--- src/rtl/burst_trigger_gen.sv ---
// burst_trigger_gen: programmable burst sequencer for a gated-clock trigger.
// Lowers trigger (clock enabled) for 2*burst_len fastclk cycles, raises it
// for 2*gap_len cycles, and repeats for 'repeats' bursts.
// Optional feature macro: CONFIG_CONTINUOUS_EN (repeats=0 runs until abort).
module burst_trigger_gen #(
  parameter int CNT_W = 16,
  parameter int REP_W = 8
) (
  input  logic             fastclk,
  input  logic             reset_n,
  input  logic             start,
  input  logic             abort,
  input  logic [CNT_W-1:0] burst_len,
  input  logic [CNT_W-1:0] gap_len,
  input  logic [REP_W-1:0] repeats,
  output logic             trigger,
  output logic             busy,
  output logic             done,
  output logic [REP_W-1:0] burst_idx
);

`ifdef CONFIG_CONTINUOUS_EN
  localparam logic CONT_EN = 1'b1;
`else
  localparam logic CONT_EN = 1'b0;
`endif

  typedef enum logic [1:0] {S_IDLE, S_BURST, S_GAP} state_t;

  state_t           r_state, w_state_nxt;
  logic [CNT_W:0]   r_cnt, w_cnt_nxt;
  logic [CNT_W-1:0] r_blen, r_glen;
  logic [REP_W-1:0] r_reps;
  logic [REP_W-1:0] w_idx_nxt;
  logic             w_trig_nxt, w_done_nxt, w_latch;
  logic             w_start_ok, w_start_empty, w_last;
  logic [CNT_W:0]   w_burst_load, w_gap_load, w_new_load;

  // Counter loads: one slow period is two fastclk cycles, minus one for the load cycle
  assign w_burst_load = {r_blen, 1'b0} - 1'b1;
  assign w_gap_load   = {r_glen, 1'b0} - 1'b1;
  assign w_new_load   = {burst_len, 1'b0} - 1'b1;

  // A start runs only with a real burst length; repeats=0 runs only in continuous builds
  assign w_start_ok    = start && !abort && (burst_len != '0) && ((repeats != '0) || CONT_EN);
  assign w_start_empty = start && !abort && !w_start_ok;

  // Continuous mode (latched repeats=0) never reaches a last burst; idx wraps freely
  assign w_last = !(CONT_EN && (r_reps == '0)) && (burst_idx == REP_W'(r_reps - 1'b1));

  // Next-state and next-output logic
  always_comb begin
    w_state_nxt = r_state;
    w_cnt_nxt   = r_cnt;
    w_idx_nxt   = burst_idx;
    w_trig_nxt  = trigger;
    w_done_nxt  = 1'b0;
    w_latch     = 1'b0;
    case (r_state)
      S_IDLE: begin
        if (w_start_ok) begin
          w_latch     = 1'b1;
          w_state_nxt = S_BURST;
          w_cnt_nxt   = w_new_load;
          w_idx_nxt   = '0;
          w_trig_nxt  = 1'b0;
        end else if (w_start_empty) begin
          w_done_nxt  = 1'b1;
        end
      end
      S_BURST: begin
        if (r_cnt != '0) begin
          w_cnt_nxt = r_cnt - 1'b1;
        end else if (w_last) begin
          w_state_nxt = S_IDLE;
          w_trig_nxt  = 1'b1;
          w_done_nxt  = 1'b1;
        end else if (r_glen != '0) begin
          w_state_nxt = S_GAP;
          w_cnt_nxt   = w_gap_load;
          w_trig_nxt  = 1'b1;
        end else begin
          w_idx_nxt   = burst_idx + 1'b1;
          w_cnt_nxt   = w_burst_load;
        end
      end
      S_GAP: begin
        if (r_cnt != '0) begin
          w_cnt_nxt = r_cnt - 1'b1;
        end else begin
          w_state_nxt = S_BURST;
          w_idx_nxt   = burst_idx + 1'b1;
          w_cnt_nxt   = w_burst_load;
          w_trig_nxt  = 1'b0;
        end
      end
      default: begin
        w_state_nxt = S_IDLE;
        w_trig_nxt  = 1'b1;
      end
    endcase
    // Abort ends a run silently; in IDLE it changes nothing
    if (abort && (r_state != S_IDLE)) begin
      w_state_nxt = S_IDLE;
      w_cnt_nxt   = '0;
      w_idx_nxt   = '0;
      w_trig_nxt  = 1'b1;
      w_done_nxt  = 1'b0;
    end
  end

  // State, counter and registered outputs
  always_ff @(posedge fastclk or negedge reset_n) begin
    if (!reset_n) begin
      r_state   <= S_IDLE;
      r_cnt     <= '0;
      trigger   <= 1'b1;
      busy      <= 1'b0;
      done      <= 1'b0;
      burst_idx <= '0;
    end else begin
      r_state   <= w_state_nxt;
      r_cnt     <= w_cnt_nxt;
      trigger   <= w_trig_nxt;
      busy      <= (w_state_nxt != S_IDLE);
      done      <= w_done_nxt;
      burst_idx <= w_idx_nxt;
    end
  end

  // Configuration captured at start; later input changes do not affect the run
  always_ff @(posedge fastclk or negedge reset_n) begin
    if (!reset_n) begin
      r_blen <= '0;
      r_glen <= '0;
      r_reps <= '0;
    end else if (w_latch) begin
      r_blen <= burst_len;
      r_glen <= gap_len;
      r_reps <= repeats;
    end
  end

endmodule

--- config.mk ---
export PLATFORM = asap7
export DESIGN_NAME = burst_trigger_gen
export DESIGN_NICKNAME = d
export VERILOG_FILES = /design/src/rtl/burst_trigger_gen.sv
export SDC_FILE = /design/constraint.sdc
export NUM_CORES = 1
export LEC_CHECK = 0
export ABC_AREA = 1
export BUFFER_PORTS_ARGS = -buffer_cell BUFx2_ASAP7_75t_R
export CORE_MARGIN = 1.5
export CORE_UTILIZATION = 35
export CORNER = BC
export DETAILED_ROUTE_END_ITERATION = 10
export GPL_TIMING_DRIVEN = 0
export PLACE_DENSITY = 0.59
export REMOVE_ABC_BUFFERS = 1
export SETUP_SLACK_MARGIN = 20.0
export SLEW_MARGIN = 20
export SYNTH_ARGS = -nofsm -noshare
export SYNTH_HDL_FRONTEND = slang
export SYNTH_SLANG_ARGS = --single-unit
--- constraint.sdc ---
# times in ps, capacitances in fF
create_clock -name fastclk -period 580 [get_ports fastclk]
set_input_delay 87 -clock fastclk [delete_from_list [all_inputs] [get_ports fastclk]]
set_output_delay 87 -clock fastclk [all_outputs]
set_load 3 [all_outputs]
**Word level (Yosys, flattened, before mapping)**

Cells that the tools add are included.

- Bits in registers: 70
- Input bits: 44
- Output and inout port bits: 11
- Word-level logic and storage cells: 79

- Add/sub/neg operators: 6
- Equality and inequality tests: 10
- Muxes and demuxes: 36
- Reductions and logical operators: 18

Operators with widths:

| cell | number |
|---|---|
| 17-bit 2-to-1 mux | 6 |
| 17-bit by 1-bit subtractor with 17-bit output (second input constant) | 4 |
| 17-bit case mux with 3 select lines | 1 |
| 8-bit 2-to-1 mux | 6 |
| 16-bit nonzero test | 2 |
| 8-bit case mux with 3 select lines | 1 |
| 17-bit nonzero test | 1 |
| 3-bit != test (second input constant) | 5 |
| 1-bit 2-to-1 mux | 13 |
| 2-bit 2-to-1 mux | 6 |
| 8-bit by 1-bit adder with 8-bit output (second input constant) | 1 |
| 8-bit == test | 1 |
| 4-bit != test (second input constant) | 2 |
| 8-bit nonzero test | 1 |
| 8-bit by 1-bit subtractor with 8-bit output (second input constant) | 1 |
| 2-bit case mux with 3 select lines | 1 |
| 6-bit AND reduction | 1 |
| 1-bit logical AND | 5 |
| 4-bit AND reduction | 1 |
| 2-bit nonzero test | 2 |
| 4-bit nonzero test | 1 |
| 1-bit case mux with 3 select lines | 1 |
| 3-bit AND reduction | 1 |
| 2-bit by 1-bit == test with 1-bit output (second input constant) | 1 |
| other kinds (4) | 5 |

**Logic depth before layout (Yosys ltp)**

Gate-level depths: netlist of the first run.

- Depth in word-level cells: 10
- Depth in mapped cells: 13
- Mapped depth without buffers: 13

**Worst setup path before layout of the first run**

Ideal clock, no wire load.

- Path kind: input -> register
- Start point: input burst_len[0]
- End point: register r_cnt[1]
- Library setup time: 15.1 ps
- Arrival: 282.1 ps
- Required time: 564.9 ps
- Setup slack: 282.8 ps
- Stages on the path: 13
- Buffers on the path: 1
- Cells stage by stage: NOR2x2 NAND2x2 NOR3x2 NAND2x2 NOR2x2 NAND2x2 NAND2x2 NAND2x2 NAND2x2 BUFx12f AOI21x1 NAND2x1 NAND2x1

- Cells in the longest elaborated chain, start to end: 5
- Elaborated cells between the ends (all ways): 9
- Those cells by class: add/sub: 1; eq/ne: 1; mux: 3; reduce/logical: 4

RTL lines:

| item | RTL line | source |
|---|---|---|
| start, declared | 13 | `input logic [CNT_W-1:0] burst_len,` |
| branches (longest 5 deep; another with 17-bit by 1-bit subtractor with 17-bit output) | -- |  |
| end signal, assigned | 123 | `r_cnt <= w_cnt_nxt;` |
| end, declared | 31 | `logic [CNT_W:0] r_cnt, w_cnt_nxt;` |

Parallel ways; which one is timed is not known. The select of a mux whose other input is x is not followed.
A chain may end at the register's enable or synchronous reset.

**Worst setup path after layout of the first run**

- Start point: input burst_len[0]
- End point: register r_blen[13]

- Cells in the longest elaborated chain, start to end: 5

RTL lines:

| item | RTL line | source |
|---|---|---|
| 16-bit nonzero test | 45 | `assign w_start_ok = start && !abort && (burst_len != '0) && ((repeats != '0) \|\| CONT_EN);` |
| 1-bit logical AND (2 in a row) | 45 |  |
| 1-bit 2-to-1 mux | 61 | `if (w_start_ok) begin` |
| 1-bit 2-to-1 mux | 59 | `case (r_state)` |
| end signal, assigned | 138 | `r_blen <= burst_len;` |
| end, declared | 32 | `logic [CNT_W-1:0] r_blen, r_glen;` |

Every way passes these cells.

==> impl_metrics.toml, run 1 <==
[min_path]
worst_hold_path_type = "reg -> reg"
hold_end = "trigger"
hp-start = "trigger"
hold_depth = 1

[cts]
cts_buffer_depth = 2
post-cts-setup-buffers = 0
clock_latency_ps = 49
cts_buffers = 9
root_buffer = "BUFx4"
clock-sinks = 70
cts_resized = 0
cts_tree = "built"
path_clk_slew_ps = 18
postCtsHoldBufs = 0
htree_levels = 3

[floorplan]
fp.dieArea_um2 = 352
initial_core_util_pct = 35.9
core_um2 = 242
die_w_um = 18.8
die-height_um = 18.8
rows = 57
ios = 55

[sta]
min_period_over_period_pct = 66.5
skew_ps = 4.19
final-hold-violation-count = 0
drv_slew = 0
slew_headroom_pct = 58.9
setup_viol = 0
fmax_ghz = 2.59
period_needed_ps = 386
grt_setup_unrepaired = "no"
worstMarginPinSlew_ps = 132
tns_ps = 0

[synthesis]
synthFlopType = "DFFASRHQNx1"
syn_area_um2 = 86.9
synth_cell_types = 34
synth_warnings = 1
ys_seq_elements = 70
async_flop_share_pct = 100
synth.top_cell.area_share_pct = 30.5
synth_area_leader_cell = "DFFASRHQNx1"
yosysSeqAreaShare_pct = 30.5
synth_area_leaders = "DFFASRHQNx1 (31%), NAND2x1 (9.5%), OAI21x1 (9.0%)"
synth_cells = 679
avgSynthCellArea_um2 = 0.128

[pwr]
vdd_ir_drop_max_mv = 2.43
combPwrFrac_pct = 57.9
p_clk_share_pct = 11.3
power_frac_seq_pct = 30.7
p_int_mw = 0.682
p_switching_mw = 0.592
p_leak_nw = 52.5
power_mw = 1.27
swShare_pct = 46.5
pwr_density_cell_mw_per_mm2 = 12900

[placed_design]
place.gp.congestion = 0.554
port_buffers = 54
place_hpwl_mm = 1.43

[setup_path]
crit_type = "in -> reg"
cp.arrival_ps = 420
rrSetupSlack_ps = 241
worst_setup_path_start_kind = "input pin"
critPathRequiredTime_ps = 614
r2r-end = "burst_idx[0]"
end_kind = "register"
worst-path-max-fanout = 32
critPathLaunch = "burst_len[0]"
r2r-start = "r_state[0]"
reg2reg_depth = 8

[routing]
avgViaCountPerCell = 6.67
wirelength_mm = 1.87
vias = 6135
drc_errors = 0
wl_per_cell_um = 2.04
drtPass1Iterations = 4
drt_iter0_markers = 126
ant_nets = 0

[global_route]
grt_max_degree = 71
grt_first_pass_wirelength_mm = 2.95
grt_pass1_vias = 5627
grt-ovfl-total = 0
grt_use_total_pct = 6.67

[final_layout]
fillCellCount = 1273
fin_util_pct = 40.9
antennaDiodeCount = 0
drive_above_1_share_pct = 25.3
syn2layout_area_growth_pct = 13.9
final_cell_mix = "NAND2x1 (93), INVx1 (77), NOR2x1 (70), DFFASRHQNx1 (70), TIEHIx1 (70)"
layout_commonest_cell = "NAND2x1"
fin_nets = 845

[run]
cap_violations = 0

[status]
status = "finished clean"
## state kept, by name, summed over array words and instances, names as in the netlist
register	cells
r_reps	8
done	1
burst_idx	8
busy	1
r_cnt	17
r_blen	16
r_glen	16
r_state	2
trigger	1
## kinds of logic (layout without fill, tap and decap cells)
| kind of cell | count (synthesis) | in the layout | share of synthesized area [%] |
|---|---|---|---|
| flops | 70 | 70 | 30.5 |
| other cells | 1 | 70 | 0.0503 |
| xor+xnor | 36 | 36 | 6.65 |
| buf+inv | 98 | 156 | 5.92 |
| simple gates | 269 | 269 | 31.2 |
| compound gates | 205 | 205 | 25.6 |
## metrics by stage
stage               hold slack, ps  instances  setup WS (ps)  instance area, µm²
finish                        40.1        920            194                98.9
detailed placement            40.2        902            158                96.4
global placement              39.8        900           43.3                95.7
CTS                           40.3        918            208                98.3
global route                  42.3        920            186                98.9
floorplan                     38.1        732            154                88.5
## how the worst max path moves through the flow
stage | end | cells after the start
global route | r_blen[12] | 14
detailed placement | r_blen[12] | 14
global placement | r_blen[13] | 11
finish | r_blen[13] | 14
CTS | r_blen[13] | 14
floorplan | r_blen[10] | 10
## layer usage
layer	GRT usage [%]	vias up	wire [µm]
M1	-	2398	-
M2	16.6	3435	804
M3	12.8	260	891
M4	1.33	42	123
M5	1.93	0	54
M6	0	0	0
M7	0	-	0
## power groups by stage
stage,registers (mW),logic (mW),clock network [mW]
detailed placement,0.397,0.736,0
global placement,0.397,0.733,0
CTS,0.393,0.737,0.146
finish,0.391,0.738,0.144
floorplan,0.385,0.655,0
global route,0.399,0.774,0.153
## cell type report
| class | instances | area (µm²) | area share, % |
|---|---|---|---|
| Clock buffer | 12 | 1.56 | 1.58 |
| Tap cell | 114 | 3.32 | 3.36 |
| Inverter | 82 | 3.70 | 3.74 |
| Multi-Input combinational cell | 510 | 55.2 | 55.8 |
| Clock inverter | 4 | 0.321 | 0.324 |
| Sequential cell | 70 | 26.5 | 26.8 |
| Tie cell | 70 | 3.06 | 3.09 |
| Timing Repair Buffer | 58 | 5.22 | 5.28 |
## cell usage after synthesis (6+ instances only)
cell,n
AND2x2,19
BUFx2,11
XOR2x2,30
NOR2x1,70
OA21x2,38
AND3x1,27
NAND2x1,94
NAND2x2,15
NOR3x1,7
INVx1,77
XNOR2x2,6
AOI21x1,50
NAND3x1,8
OR4x1,12
AO21x1,43
DFFASRHQNx1,70
OAI21x1,67
## worst max-delay path, cell delays in order
cell and delay, ps:
BUFx2 17, NOR2x2 16, NAND2x2 22, NOR3x2 20, NAND2x2 18, NOR2x2 13, NAND2x2 13, NAND2x2 11
INVx1 45, NAND2x2 39, BUFx16f 30, BUFx16f 23, NAND2x1 16, OA21x2 17
Power figures use the tool's default switching activity.
==> run 2, diff against run 1 <==
clock period = 360 ps   (was 580 ps; I/O delays follow)
==> impl_metrics.toml, run 2 (same netlist as run 1, synthesis figures left out) <==
[setup_path]
cpPeakStageDelay_ps = 31
end_kind = "register"
worst-path-max-fanout = 32
worst_setup_path_start_kind = "input pin"
crit_slowest_cell = "NAND2x2"
cpMostUsedCell = "NAND2x2"
cp.arrival_ps = 356
path_cells = "BUFx2 -> NOR2x2 -> NAND2x2 -> NOR3x2 -> NAND2x2 -> NOR2x2 -> NAND2x2 -> NAND2x2 -> INVx2 -> NAND2x2 -> BUFx16f -> BUFx16f -> NAND2x1 -> OA21x2"
crit_type = "in -> reg"
critPathRequiredTime_ps = 394

[floorplan]
core_um2 = 242
rows = 57
ios = 55
fp.dieArea_um2 = 352
initial_core_util_pct = 35.9
die-height_um = 18.8
die_w_um = 18.8

[routing]
drc_errors = 0
avgViaCountPerCell = 6.68
vias = 6144
wirelength_mm = 1.88
ant_nets = 0
drtPass1Iterations = 4
drt_iter0_markers = 113
wl_per_cell_um = 2.04

[final_layout]
layout_commonest_cell = "NAND2x1"
fin_util_pct = 40.9
syn2layout_area_growth_pct = 14.0
largest_reg_flops = 17
multi_input_area_um2 = 55.3
final_area_um2 = 99.0
top_register = "r_cnt"
biggestRegsByFlops = "r_cnt: 17 flops, r_blen: 16 flops, r_glen: 16 flops"
fin_nets = 845
antennaDiodeCount = 0
drive_above_1_share_pct = 25.6
final_cell_mix = "NAND2x1 (93), INVx1 (76), DFFASRHQNx1 (70), TIEHIx1 (70), NOR2x1 (69)"
regArea_um2 = 26.5
fillCellCount = 1273

[sta]
period_needed_ps = 321
fmax_ghz = 3.11
grt_setup_unrepaired = "no"
worstMarginPinSlew_ps = 120
hold-worst-slack_ps = 14.6
final-hold-violation-count = 0
setup_viol = 0
skew_ps = 4.11
min_period_over_period_pct = 89.3
slew_headroom_pct = 62.5
drv_slew = 0

[placed_design]
port_buffers = 54
place_hpwl_mm = 1.43
postPlaceCellArea_um2 = 96.4
place.gp.congestion = 0.554

[cts]
clock_latency_ps = 49
cts_buffers = 9
path_clk_slew_ps = 21
htree_levels = 3
root_buffer = "BUFx4"
clock-sinks = 70
post-cts-setup-buffers = 0
cts_buffer_depth = 2
cts_tree = "built"
postCtsHoldBufs = 0

[pwr]
p_leak_nw = 52.6
vdd_ir_drop_max_mv = 3.90
pwr_density_cell_mw_per_mm2 = 20700

[global_route]
grt_first_pass_wirelength_mm = 2.95
grt_use_total_pct = 6.67
grt_max_degree = 71
grt_pass1_vias = 5627
grt-ovfl-total = 0

[status]
status = "finished clean"

[min_path]
worst_hold_path_type = "in -> async"

[run]
cap_violations = 0
## run 2: cell count changes in the layout (fill, tap and decap cells not counted)
cell | previous run | this run
NOR2x2 | 5 | 6
INVx1 | 77 | 76
INVx2 | 4 | 5
NOR2x1 | 70 | 69
## run 2: per-layer routing
| metal | GRT usage, % | vias up | wire (µm) |
|---|---|---|---|
| M1 | - | 2398 | - |
| M4 | 1.33 | 43 | 121 |
| M5 | 1.93 | 0 | 54 |
| M3 | 12.8 | 263 | 890 |
| M6 | 0 | 0 | 0 |
| M2 | 16.6 | 3440 | 809 |
| M7 | 0 | - | 0 |
## run 2: power breakdown
part / internal (mW) / leakage, nW / switching [mW] / total, mW
combinational: 0.523 / 43.0 / 0.666 / 1.19
clock: 0.116 / 1.52 / 0.117 / 0.232
sequential: 0.459 / 8.06 / 0.172 / 0.630
## run 2: through the flow
step                      power [mW]  setup slack [ps]  TNS (ps)  std cells
final                           2.05              38.7         0        920
after global routing            2.14              29.7         0        920
after CTS                       2.06              21.2         0        918
after detailed placement        1.83             -29.2      -362        902
after global placement          1.82              -144     -5368        900
after floorplan                 1.67             -33.1     -1237        732
## run 2: repair_timing
item	4_1_cts	5_1_grt
gates resized for setup	0	2
endpoints found under the hold margin	0	0
setup endpoints to repair	0	25
## run 2: area by class of cell
type	instances	share of cell area (%)
clock buffer	12	1.58
clock inverter	4	0.324
inverter	82	3.75
multi-input combinational	510	55.8
sequential	70	26.8
tap	114	3.36
tie	70	3.09
timing repair buffer	58	5.27
## run 2: critical path: cells and delay by family
kind / cells / cell delay, ps
buffers and inverters: 4 / 92
AOI/OAI and AO/OA: 1 / 17
and+or+nand+nor: 9 / 161
## run 2: worst paths after layout
check	to	start	cells after the start	slack, ps
worst min-delay path	r_cnt[2]	reset_n	1	15
worst max-delay path	r_blen[13]	burst_len[0]	14	39
max in group asynchronous	trigger	reset_n	2	277
worst max register to register	burst_idx[0]	r_state[0]	8	54
worst min register to register	trigger	trigger	1	40
min in group fastclk	r_reps[5]	repeats[5]	2	18
==> run 3, diff against run 2 <==
CELL_PAD_IN_SITES_DETAIL_PLACEMENT = 0   (was not set)
CELL_PAD_IN_SITES_GLOBAL_PLACEMENT = 1   (was not set)
PLACE_DENSITY = 0.69   (was 0.59)
==> impl_metrics.toml, run 3 (same netlist as run 1, synthesis figures left out) <==
[floorplan]
die_w_um = 18.8
rows = 57
fp.dieArea_um2 = 352
initial_core_util_pct = 35.9
core_um2 = 242
die-height_um = 18.8
ios = 55

[cts]
cts_buffer_depth = 2
path_clk_slew_ps = 18
cts_tree = "built"
clock_latency_ps = 49
clock-sinks = 70
cts_buffers = 9
root_buffer = "BUFx4"
htree_levels = 3

[setup_path]
path_cells = "BUFx2 -> NOR2x2 -> NAND2x2 -> NOR3x2 -> NAND2x2 -> NOR2x2 -> NAND2x2 -> NAND2x2 -> INVx1 -> NAND2x2 -> BUFx16f -> NAND2x1 -> OA21x2"
crit_type = "in -> reg"
worst_setup_path_start_kind = "input pin"
critPathLaunch = "burst_len[0]"
worst-path-max-fanout = 29
crit_slowest_cell = "INVx1"
critPathRequiredTime_ps = 395
cpMostUsedCell = "NAND2x2"
r2r-start = "r_state[0]"
cpPeakStageDelay_ps = 47
end_kind = "register"
cp.arrival_ps = 362

[global_route]
grt_use_total_pct = 6.83
grt-ovfl-total = 0
grt_max_degree = 71
grt_first_pass_wirelength_mm = 3.01
grt_pass1_vias = 5574

[placed_design]
postPlaceCellArea_um2 = 96.4
preCtsSetupSlack_ps = -18.8
port_buffers = 54
place_hpwl_mm = 1.47
dp_cells = 902
place.gp.congestion = 0.541

[routing]
wirelength_mm = 1.92
ant_nets = 0
wl_per_cell_um = 2.09
avgViaCountPerCell = 6.61
drc_errors = 0
vias = 6076
drt_iter0_markers = 75
drtPass1Iterations = 2

[final_layout]
layout_commonest_cell = "NAND2x1"
final_area_um2 = 98.8
biggestRegsByFlops = "r_cnt: 17 flops, r_blen: 16 flops, r_glen: 16 flops"
regArea_um2 = 26.5
antennaDiodeCount = 0
post_layout_nonfiller_instances = 919
largest_reg_flops = 17
final_cell_mix = "NAND2x1 (93), INVx1 (77), DFFASRHQNx1 (70), TIEHIx1 (70), NOR2x1 (69)"
fin_nets = 845
multi_input_area_um2 = 55.3
fillCellCount = 1314
syn2layout_area_growth_pct = 13.7
top_register = "r_cnt"
drive_above_1_share_pct = 25.3

[sta]
period_needed_ps = 327
worstMarginPinSlew_ps = 119
fin_ws_ps = 33.0
setup_viol = 0
fmax_ghz = 3.06
skew_ps = 4.26
hold-worst-slack_ps = 13.9
min_period_over_period_pct = 90.8
slew_headroom_pct = 62.9
final-hold-violation-count = 0
grt_setup_unrepaired = "no"
drv_slew = 0

[pwr]
power_mw = 2.05
pwr_density_cell_mw_per_mm2 = 20700
p_leak_nw = 52.3
vdd_ir_drop_max_mv = 4.27

[run]
cap_violations = 0

[status]
status = "finished clean"

[min_path]
worst_hold_path_type = "in -> async"
[run 3: changes by cell type in the layout (fill, tap and decap cells not counted), sizes merged]
cell,delta
BUF,+1
INV,-2
[run 3: worst paths after layout]
check	to	cells past startpoint	slack, ps
max	r_blen[8]	13	33
min	burst_idx[5]	1	14
max reg2reg	r_cnt[9]	10	53
min reg2reg	trigger	1	42
max in group asynchronous	r_blen[4]	3	262
min in group fastclk	r_glen[6]	2	17
[run 3: worst max-delay path, delay by kind of cell]
family          cells  cell delay (ps)
compound gates      1               17
buf+inv             3               95
simple gates        9              168
[run 3: timing repair]
item,in CTS,in global routing
setup endpoints to repair,1,10
pin swaps,0,1
hold endpoints to repair,0,0
hold buffers,0,0
gates resized for setup,1,0
setup buffers,0,0
[run 3: final cells by class]
type | count | area share, %
multi-input cells | 510 | 55.9
flip-flops and latches | 70 | 26.9
repair buffers | 58 | 5.17
inverters | 82 | 3.75
well taps | 114 | 3.36
tie cells | 70 | 3.10
clock buffers | 13 | 1.65
clock inverters | 2 | 0.162
[run 3: power breakdown]
| part | switching [mW] | leakage [nW] | internal [mW] |
|---|---|---|---|
| Sequential | 0.172 | 8.06 | 0.459 |
| Clock | 0.110 | 1.45 | 0.116 |
| Combinational | 0.667 | 42.8 | 0.522 |
[run 3: metrics by stage]
stage                     setup TNS (ps)  utilization [%]
final                                  0             40.9
after global routing                   0             40.9
after CTS                              0             40.6
after detailed placement            -256             39.8
after global placement             -5162             39.6
after floorplan                    -1237                -
[run 3: routing by layer]
layer / wire (µm) / track usage [%] / up-vias / share of wire, %
M7: 0 / 0 / - / 0
M6: 0 / 0 / 0 / 0
M5: 38 / 1.55 / 0 / 2.0
M4: 113 / 1.50 / 36 / 5.9
M3: 927 / 13.4 / 215 / 48
M2: 837 / 16.8 / 3428 / 44
M1: - / - / 2397 / -
